## config.mk

```make
export PLATFORM = asap7
export DESIGN_NAME = msg_frame_packer
export DESIGN_NICKNAME = d
export VERILOG_FILES = /design/src/rtl/msg_frame_packer.sv
export SDC_FILE = /design/constraint.sdc
export NUM_CORES = 1
export LEC_CHECK = 0
export BUFFER_PORTS_ARGS = -buffer_cell BUFx3_ASAP7_75t_R
export CAP_MARGIN = 20
export CORE_MARGIN = 0.5
export CORE_UTILIZATION = 40
export CORNER = BC
export CTS_CLUSTER_DIAMETER = 8
export DETAILED_ROUTE_END_ITERATION = 8
export HOLD_SLACK_MARGIN = 5.0
export PLACE_DENSITY = 0.68
export SYNTH_ARGS = -nofsm -noshare
export SYNTH_HDL_FRONTEND = slang
export SYNTH_SLANG_ARGS = --single-unit
```

## constraint.sdc

```tcl
# times in ps, capacitances in fF
create_clock -name clk -period 490 [get_ports clk]
set_input_delay 98 -clock clk [delete_from_list [all_inputs] [get_ports clk]]
set_output_delay 98 -clock clk [all_outputs]
set_load 1 [all_outputs]
```

## src/rtl/msg_frame_packer.sv

```systemverilog
// Byte-stream to parallel-frame packer: collects up to MSG_LEN bytes, pads short
// messages with PAD_BYTE and holds the finished frame behind a valid/ready handshake.
module msg_frame_packer #(
    parameter int         MSG_LEN  = 1,
    parameter logic [7:0] PAD_BYTE = 8'h00
) (
    input  logic       clk,
    input  logic       rst,
    input  logic [7:0] in_data,
    input  logic       in_valid,
    input  logic       in_last,
    output logic       in_ready,
    output logic [7:0] text_out [0:MSG_LEN-1],
    output logic [7:0] out_len,
    output logic       out_valid,
    input  logic       out_ready,
    output logic [15:0] frame_cnt
);

    typedef enum logic {
        FILL = 1'b0,
        HOLD = 1'b1
    } state_t;

    localparam logic [7:0] LAST_IDX = 8'(MSG_LEN - 1);

    state_t     state;
    state_t     state_next;
    logic [7:0] idx;
    logic [7:0] frame_buf [0:MSG_LEN-1];
    logic       accept;
    logic       close;
    logic       handoff;

    // NOTE: every signal gets a default before the case, so no path leaves one
    // unassigned and no latch is inferred.
    always_comb begin
        state_next = state;
        in_ready   = 1'b0;
        out_valid  = 1'b0;
        accept     = 1'b0;
        close      = 1'b0;
        handoff    = 1'b0;
        case (state)
            FILL: begin
                in_ready = !rst;
                accept   = in_valid && !rst;
                close    = accept && (in_last || (idx == LAST_IDX));
                if (close) state_next = HOLD;
            end
            HOLD: begin
                out_valid = !rst;
                handoff   = out_ready && !rst;
                if (handoff) state_next = FILL;
            end
            default: state_next = FILL;
        endcase
    end

    // NOTE: sequential state uses non-blocking assignments so every register
    // samples pre-edge values regardless of statement order.
    always_ff @(posedge clk) begin
        if (rst) state <= FILL;
        else     state <= state_next;
    end

    always_ff @(posedge clk) begin
        if (rst) begin
            idx       <= 8'd0;
            out_len   <= 8'd0;
            frame_cnt <= 16'd0;
            // NOTE: the frame buffer is reset explicitly because a freshly
            // reset packer must present an all-pad frame, not stale contents.
            for (int i = 0; i < MSG_LEN; i++) frame_buf[i] <= PAD_BYTE;
        end else begin
            frame_cnt <= frame_cnt + {15'd0, handoff};
            if (accept) begin
                idx <= close ? 8'd0 : idx + 8'd1;
                if (close) out_len <= idx + 8'd1;
                // Closing byte and its trailing padding land on the same edge.
                for (int i = 0; i < MSG_LEN; i++) begin
                    if (8'(i) == idx)
                        frame_buf[i] <= in_data;
                    else if (close && (8'(i) > idx))
                        frame_buf[i] <= PAD_BYTE;
                end
            end
        end
    end

    assign text_out = frame_buf;

endmodule
```

==> flow_summary_export.csv, run 1 <==
group,metric,value,unit
status,outcome,"completed",
power,power_density,6730,mW/mm^2
global_route,grt_max_degree,31,
power,power,0.246,mW
timing,fin_crit_sh,69.9,%
timing,fin_setup_tns,0,ps
logic_synthesis,syn_avg_cell_area,0.124,sq um
flow_run,maxCapViolCount,0,
cts,clkLatencyLatePin,40,ps
worst_hold_path,hold_path.class,"reg2reg",
finish,nets,301,
route,routed_wl,535,microns
global_route,grt_pass1_vias,2136,
place,dpl.hpwl,393,microns
setup_path,path_class,"in2out",
timing,slew_headroom,56.7,%
setup_path,max_stage_delay,67,ps
die,rows,32,
logic_synthesis,synthCells,251,
finish,area_growth,17.6,%
timing,period_needed,343,ps
logic_synthesis,synth_most_common_cell,"INVx1",
die,die_w,9.81,microns
finish,multiInputGateArea,15.8,sq um
timing,clock_skew,3.69,ps
die,die_h,9.81,microns
logic_synthesis,async_reset_ff_share,0,%
setup_path,crit_arrival,245,ps
setup_path,slowest_stage,"INVx1",
setup_path,cp_max_fo,30,
logic_synthesis,synth_fp_nets,264,
timing,hold_viol_final,0,
timing,drv_slew,0,
cts,clk_pin_slew,30,ps
cts,postCtsSetupRepairBufs,0,
logic_synthesis,synth-seq-cells,41,
timing,fmax,2920,MHz
die,boundaryPins,47,
setup_path,worst-endpoint-required,392,ps
logic_synthesis,yosys.area.top_type,"DFFHQNx1",
timing,setup_viol_count_final,0,
route,final_antenna_net_count,0,
setup_path,path_cells,"BUFx3 > INVx1 > AND2x2 > BUFx3",
global_route,gr-total-overflow,0,
cts,cts_buffers,5,
logic_synthesis,synth_top_area_share,38.5,%
setup_path,worst_setup_path_start_kind,"input pin",
cts,cts-root-buf,"BUFx2",
die,die-area,96.2,sq um
logic_synthesis,synth_area,31.0,sq um
power,p_leak,23.4,nW
finish,final-seq-area,12.0,sq um
power,ir_worst_vdd,2.02,mV
route,viasPerCell,6.52,
logic_synthesis,synth.distinct_cells,30,
route,num_vias,2301,
finish,fill_cells,393,
logic_synthesis,synth_warnings,1,
logic_synthesis,ys_seq_area_share,38.5,%
finish,drive_gt1_share,36.3,%
setup_path,cp_common_cell,"BUFx3",
timing,rsz0062_at_grt,"no",
die,initial_core_util,41.0,%
cts,cts_tree,"done",
timing,worst_slew_pin_slew,138,ps
route,drc,0,
place,place.gp.congestion,0.532,
cts,cts.sinks,41,
cts,cts_hold_buf,0,
place,io_buffer_count,46,
cts,clockBufferDepth,2,
logic_synthesis,synth.area.top_cells,"DFFHQNx1, INVx1, NOR2x1",
global_route,track_usage,7.13,%
cts,cts_resized,0,
logic_synthesis,ys.flop_type,"DFFHQNx1",
route,firstDrtPassIters,4,
die,fp.coreArea,75.6,sq um
cts,h-tree-depth,2,
route,drtIter0Drc,85,
logic_synthesis,synthTopCellsByCount,"INVx1, DFFHQNx1, NOR2x1",
global_route,grt_pass1_wl,902,microns
finish,antenna_cells,0,
setup_path,cp-end-kind,"output port",
route,post_drt_wl_per_cell,1.52,microns
## metrics by stage
stage / cell area [sq um] / hold slack, ps / std cells / worst slack [ps] / utilization, %
3_3_place_gp: 35.5 / 41.6 / 345 / 139 / 47.0
4_1_cts: 36.5 / 42.5 / 353 / 146 / 48.3
5_1_grt: 36.5 / 44.9 / 353 / 140 / 48.3
6_report: 36.5 / 42.7 / 353 / 147 / 48.3
3_5_place_dp: 35.5 / 41.5 / 345 / 137 / 47.0
2_1_floorplan: 31.0 / 39.4 / 251 / 226 / -
## state kept, by name, indices dropped and copies added, names as in the netlist
register	cells
frame_cnt	16
idx	8
out_len	8
text_out	8
state	1
## metal layers
layer  vias up  GRT usage [%]  wire length (microns)  share of wire [%]
M1         928              -                      -                  -
M2        1226           16.3                    225                 42
M3         111           13.9                    260                 49
M4          36           2.06                     29                5.4
M5           0           2.49                     20                3.7
M6           0              0                      0                  0
M7           -              0                      0                  0
## layout by cell type, fill, tap and decap left out, drive strengths merged, types with 11 or more instances in the layout
cell type	Yosys	final
OR4	11	11
NOR2	18	18
AND3	12	12
DFFHQN	41	41
OR2	16	16
OA211	13	13
AO21	17	17
BUF	16	53
INV	43	44
## cell type report
type | instances | area share (%)
Multi-Input combinational cell | 151 | 43.2
Timing Repair Buffer | 46 | 11.0
Clock inverter | 1 | 0.200
Sequential cell | 41 | 32.8
Clock buffer | 7 | 2.52
Tap cell | 64 | 5.11
Inverter | 43 | 5.15
## worst max-delay path: cells and delay by family
family / cells / cell delay (ps)
buffers and inverters: 3 / 107
AND/OR/NAND/NOR: 1 / 34
## path summary, 6_finish.rpt
kind / from / endpoint / slack (ps) / cells after the start
setup / recovery: rst / in_ready / 147 / 4
hold / removal: frame_cnt[10] / frame_cnt[10] / 43 / 1
setup reg to reg: idx[0] / out_len[0] / 272 / 4
hold reg to reg: frame_cnt[10] / frame_cnt[10] / 43 / 1
## report_power, final
part	switching (mW)	total (mW)	internal [mW]
Clock	0.0444	0.0915	0.0471
Sequential	0.00133	0.130	0.129
Combinational	0.0113	0.0241	0.0127
## logic make-up (layout without fill, tap and decap cells)
| kind of cell | after synthesis | in the layout | share of synthesized area [%] |
|---|---|---|---|
| compound gates | 51 | 51 | 18.1 |
| simple gates | 93 | 93 | 29.1 |
| xor+xnor | 7 | 7 | 3.62 |
| buf+inv | 59 | 97 | 10.6 |
| flops | 41 | 41 | 38.5 |
Power figures use the tool's default switching activity.
==> run 2, diff against run 1 <==
--- a/config.mk
+++ b/config.mk
@@ -5,6 +5,7 @@
 export SDC_FILE = /design/constraint.sdc
 export NUM_CORES = 1
 export LEC_CHECK = 0
+export ABC_AREA = 1
 export BUFFER_PORTS_ARGS = -buffer_cell BUFx3_ASAP7_75t_R
 export CAP_MARGIN = 20
 export CORE_MARGIN = 0.5
@@ -13,7 +14,7 @@
 export CTS_CLUSTER_DIAMETER = 8
 export DETAILED_ROUTE_END_ITERATION = 8
 export HOLD_SLACK_MARGIN = 5.0
-export PLACE_DENSITY = 0.68
+export PLACE_DENSITY = 0.7
 export SYNTH_ARGS = -nofsm -noshare
 export SYNTH_HDL_FRONTEND = slang
 export SYNTH_SLANG_ARGS = --single-unit
==> constraint.sdc (replaced) <==
# times in ps, capacitances in fF
create_clock -name clk -period 310 [get_ports clk]
set_input_delay 62 -clock clk [delete_from_list [all_inputs] [get_ports clk]]
set_output_delay 62 -clock clk [all_outputs]
set_load 1 [all_outputs]
==> run 2 against run 1 <==
Net effect: critical path depth unchanged; worst setup slack worse by 50 ps; largest power group unchanged; highest routed layer unchanged; first-iteration DRC count down 85%; hold slack worse by 10 ps; sequential share of layout area down 0.89 points; total power up 50%.
==> flow_summary_export.csv, run 2 <==
group,metric,value,unit
route,final_antenna_net_count,0,
place,place.gp.congestion,0.536,
logic_synthesis,synthTopCellsByCount,"INVx1, DFFHQNx1, AOI21x1",
flow_run,maxCapViolCount,0,
cts,clockBufferDepth,2,
global_route,grt_pass1_vias,1993,
timing,worst_slew_pin_slew,99.6,ps
timing,slew_headroom,68.9,%
die,boundaryPins,47,
die,die_h,9.89,microns
timing,fmax,4700,MHz
finish,antenna_cells,0,
cts,cts_buffers,5,
cts,cts_hold_buf,0,
route,routed_wl,483,microns
route,drc,0,
place,io_buffer_count,46,
finish,final_common_cell,"BUFx3",
logic_synthesis,synth_warnings,1,
cts,cts-root-buf,"BUFx2",
finish,final_cell_mix,"BUFx3, INVx1, DFFHQNx1, AOI21x1, NOR2x1",
worst_hold_path,hold_path.class,"in2reg",
timing,setup_slack,97.3,ps
finish,area_growth,18.6,%
logic_synthesis,synth_fp_nets,262,
logic_synthesis,yosys.area.top_type,"DFFHQNx1",
finish,largest_reg_flops,16,
place,placed_cells_incl_taps,353,
power,ir_worst_vdd,1.92,mV
timing,rsz0062_at_grt,"no",
power,power,0.368,mW
finish,finalNonFillerCells,361,
cts,clkLatencyLatePin,40,ps
timing,clock_skew,3.22,ps
cts,cts.sinks,41,
setup_path,worst-endpoint-required,248,ps
status,outcome,"completed",
logic_synthesis,synth_top_area_share,37.8,%
global_route,grt_pass1_wl,853,microns
logic_synthesis,syn_avg_cell_area,0.127,sq um
route,num_vias,2051,
timing,drv_slew,0,
finish,utilization,49.3,%
finish,drive_gt1_share,29.0,%
cts,cts_resized,0,
timing,period_needed,213,ps
logic_synthesis,async_reset_ff_share,0,%
route,drtIter0Drc,13,
worst_hold_path,min_delay_worst_endpoint,"text_out[2]",
setup_path,cp-end-kind,"output port",
global_route,grt_max_degree,28,
cts,clk_pin_slew,28,ps
timing,fin_setup_tns,0,ps
setup_path,cp_max_fo,16,
worst_hold_path,whs_path_depth,3,
cts,h-tree-depth,2,
cts,cts_tree,"done",
die,initial_core_util,41.6,%
setup_path,crit_arrival,151,ps
power,power_density,9800,mW/mm^2
logic_synthesis,ys.flop_type,"DFFHQNx1",
logic_synthesis,ys_seq_area_share,37.8,%
finish,nets,309,
die,rows,32,
route,viasPerCell,5.68,
timing,hold_viol_final,0,
logic_synthesis,synth_area,31.6,sq um
logic_synthesis,synth.area.top_cells,"DFFHQNx1, AOI21x1, OAI21x1",
logic_synthesis,synth-seq-cells,41,
die,fp.coreArea,76.0,sq um
place,pre_cts_ws,77.2,ps
cts,postCtsSetupRepairBufs,0,
setup_path,worst_setup_path_start_kind,"input pin",
setup_path,worstRegToRegCells,7,
global_route,gr-total-overflow,0,
logic_synthesis,synthCells,249,
route,firstDrtPassIters,2,
finish,regMostFlops,"frame_cnt",
setup_path,path_class,"in2out",
global_route,track_usage,6.68,%
setup_path,r2r_start,"idx[0]",
logic_synthesis,synth.distinct_cells,28,
setup_path,reg2reg_to,"out_len[1]",
worst_hold_path,min_from,"in_data[2]",
die,die_w,9.89,microns
setup_path,rrSetupSlack,116,ps
power,p_leak,21.7,nW
logic_synthesis,synth_most_common_cell,"INVx1",
timing,setup_viol_count_final,0,
finish,fill_cells,438,
route,post_drt_wl_per_cell,1.34,microns
die,die-area,97.8,sq um
place,dpl.hpwl,382,microns
timing,fin_crit_sh,68.6,%
==> run 2: changes by cell type after synthesis, moves of 6 or more <==
cell and change:
OAI21x1 +19, OR4x1 -8, NOR2x1 +7, OR3x1 -6, OR2x2 -14, AND3x1 -7, AOI21x1 +24, NAND2x1 +12
OA211x2 -13, XNOR2x2 -6, OR5x1 -6, BUFx2 -6
==> run 2: worst max-delay path by stage <==
stage               startpoint      endpoint  slack (ps)  cells after the start
detailed placement         rst    out_len[1]          77                      8
floorplan                  rst  frame_cnt[9]         114                      8
global placement           rst  frame_cnt[9]          81                      8
CTS                        rst      in_ready          98                      4
finish                     rst      in_ready          97                      4
global route               rst      in_ready          93                      4
==> run 2: area by class of cell <==
cell class                      instances  area (sq um)  area share (%)
Clock buffer                            7         0.554            1.48
Clock inverter                          1        0.0729           0.194
Inverter                               50          2.29            6.10
Multi-Input combinational cell        151          16.7            44.4
Sequential cell                        41          12.0            31.9
Tap cell                               64          1.87            4.97
Timing Repair Buffer                   47          4.11            11.0
==> run 2: routing by layer <==
layer	global-route usage, %	vias up	wire length [microns]
M7	0	-	0
M3	12.6	87	222
M1	-	876	-
M6	0	0	0
M4	2.32	30	32
M5	2.07	0	18
M2	15.8	1058	209
==> run 2: through the flow <==
stage / area [sq um] / hold WS (ps)
6_report: 37.5 / 32.3
5_1_grt: 37.5 / 30.6
4_1_cts: 37.5 / 31.6
3_5_place_dp: 36.9 / 36.3
3_3_place_gp: 36.9 / 35.9
2_1_floorplan: 31.6 / 35.1
==> run 2: cells by family after synthesis <==
logic type             after synthesis  synth area share [%]
AND/OR/NAND/NOR                     76                  25.6
buffers and inverters               57                  9.50
XOR/XNOR                             5                  2.54
AO/OA/AOI/OAI                       70                  24.6
flip-flops                          41                  37.8
==> run 2: worst max-delay path: stages <==
cell and delay (ps):
BUFx3 28, INVx2 13, AND2x2 26, BUFx3 17
==> run 2: where the power goes <==
part           leakage [nW]  total [mW]  internal (mW)  switching (mW)
clock                 0.397       0.102         0.0355          0.0669
sequential             6.72       0.212          0.208         0.00481
combinational          14.6      0.0528         0.0235          0.0292
==> run 3, diff against run 2 <==
--- a/config.mk
+++ b/config.mk
@@ -14,7 +14,7 @@
 export CTS_CLUSTER_DIAMETER = 8
 export DETAILED_ROUTE_END_ITERATION = 8
 export HOLD_SLACK_MARGIN = 5.0
-export PLACE_DENSITY = 0.7
+export PLACE_DENSITY = 0.68
 export SYNTH_ARGS = -nofsm -noshare
 export SYNTH_HDL_FRONTEND = slang
 export SYNTH_SLANG_ARGS = --single-unit
==> constraint.sdc (replaced) <==
# times in ps, capacitances in fF
create_clock -name clk -period 200 [get_ports clk]
set_input_delay 40 -clock clk [delete_from_list [all_inputs] [get_ports clk]]
set_output_delay 40 -clock clk [all_outputs]
set_load 1 [all_outputs]
==> run 3 against run 2 <==
Net effect: global-route usage fell by 0.16 points; combinational power increased by 58%; sequential power rose by 55%; design area up 2.5%; hold slack got worse by 22 ps; largest power group unchanged.
==> flow_summary_export.csv, run 3 (synthesized netlist as in run 2, its figures left out) <==
group,metric,value,unit
global_route,grt_max_degree,29,
timing,slew_headroom,79.9,%
setup_path,r2r_start,"idx[0]",
worst_hold_path,min_from,"in_data[1]",
timing,drv_slew,0,
power,p_leak,22.8,nW
finish,utilization,50.6,%
power,power_frac_comb,13.4,%
power,clockPowerShare,33.6,%
global_route,grt_pass1_vias,2021,
timing,setup_viol_count_final,0,
cts,cts_hold_buf,0,
route,drc,0,
cts,cts_resized,0,
cts,cts-root-buf,"BUFx2",
timing,fin_setup_tns,0,ps
cts,clkLatencyLatePin,39,ps
cts,clockBufferDepth,2,
power,ir_worst_vdd,3.72,mV
flow_run,maxCapViolCount,0,
timing,rsz0062_at_grt,"no",
die,die_h,9.89,microns
status,outcome,"completed",
power,swShare,24.7,%
route,firstDrtPassIters,4,
route,routed_wl,479,microns
timing,fin_crit_sh,91.5,%
setup_path,cp-end-kind,"flop",
cts,postCtsSetupRepairBufs,0,
setup_path,cp_max_fo,16,
timing,fmax,5470,MHz
die,die_w,9.89,microns
finish,final_cell_mix,"BUFx3, INVx1, DFFHQNx1, AOI21x1, NOR2x1",
route,drtIter0Drc,24,
power,p_seq_share,53.0,%
route,wl_m3,211,microns
setup_path,crit_arrival,211,ps
finish,antenna_cells,0,
place,place.gp.congestion,0.545,
cts,cts_tree,"done",
timing,period_needed,183,ps
cts,cts_buffers,5,
cts,cts.sinks,41,
finish,area_growth,21.6,%
die,rows,32,
global_route,grt_pass1_wl,840,microns
place,io_buffer_count,46,
place,dpl.hpwl,387,microns
power,p_int,0.467,mW
finish,nets,316,
timing,whs,10.6,ps
route,m2_length,212,microns
power,power_density,16100,mW/mm^2
timing,clock_skew,2.88,ps
finish,largest_reg_flops,16,
route,final_antenna_net_count,0,
setup_path,worst_setup_path_start_kind,"flop",
route,wl_m4,38,microns
cts,h-tree-depth,2,
finish,drive_gt1_share,30.6,%
global_route,gr-total-overflow,0,
finish,final_common_cell,"BUFx3",
timing,worst_slew_pin_slew,64.4,ps
die,die-area,97.8,sq um
power,p_sw,0.154,mW
setup_path,path_class,"reg2reg",
route,post_drt_wl_per_cell,1.30,microns
finish,regMostFlops,"frame_cnt",
setup_path,startpoint,"idx[0]",
route,num_vias,2029,
worst_hold_path,hold_path.class,"in2reg",
die,fp.coreArea,76.0,sq um
global_route,track_usage,6.52,%
route,viasPerCell,5.51,
die,initial_core_util,41.6,%
die,boundaryPins,47,
timing,hold_viol_final,0,
setup_path,worst-endpoint-required,228,ps
cts,clk_pin_slew,28,ps
-- run 3: cell count changes in the layout (fill, tap and decap cells not counted), sizes merged --
cell	change
INV	-1
BUF	+8
-- run 3: layer usage --
metal / GRT usage, % / part of all wire [%] / vias to the layer above
M1: - / - / 890
M2: 15.5 / 44 / 1031
M3: 11.9 / 44 / 81
M4: 2.45 / 7.9 / 27
M5: 2.15 / 3.3 / 0
M6: 0 / 0 / 0
M7: 0 / 0 / -
-- run 3: final cells by class --
type	instances	area (sq um)
Clock buffer	8	0.904
Multi-Input combinational cell	151	16.7
Fill cell	407	37.6
Timing Repair Buffer	54	4.78
Sequential cell	41	12.0
Tap cell	64	1.87
Inverter	50	2.29
-- run 3: per-stage QoR --
| stage | cell area, sq um | setup slack (ps) | std cells | power, mW |
|---|---|---|---|---|
| global route | 38.5 | 10.4 | 368 | 0.640 |
| finish | 38.5 | 17.1 | 368 | 0.621 |
| detailed placement | 37.6 | 17.4 | 360 | 0.426 |
| CTS | 38.5 | 17.0 | 368 | 0.627 |
| global placement | 37.6 | 19.3 | 360 | 0.425 |
| floorplan | 31.6 | 21.4 | 249 | 0.396 |
-- run 3: power by group through the flow --
| stage | Combinational, mW | Sequential [mW] | Clock, mW |
|---|---|---|---|
| 5_1_grt | 0.0880 | 0.330 | 0.222 |
| 3_5_place_dp | 0.0843 | 0.342 | 0 |
| 4_1_cts | 0.0845 | 0.329 | 0.214 |
| 6_report | 0.0834 | 0.329 | 0.209 |
| 3_3_place_gp | 0.0840 | 0.341 | 0 |
| 2_1_floorplan | 0.0552 | 0.341 | 0 |
-- run 3: critical path, cell delays in order, from the launching register on --
cell and delay, ps:
DFFHQNx1 53, NAND2x1 20, NOR2x1 16, NAND2x1 15
OR2x2 39, OAI21x1 14, AOI21x1 12
-- run 3: worst paths after layout --
| kind | endpoint | slack, ps | cells after the start |
|---|---|---|---|
| worst min register to register | out_len[1] | 37 | 1 |
| worst max register to register | text_out[7] | 17 | 6 |
| worst min-delay path | text_out[1] | 11 | 3 |
| worst max-delay path | text_out[7] | 17 | 6 |
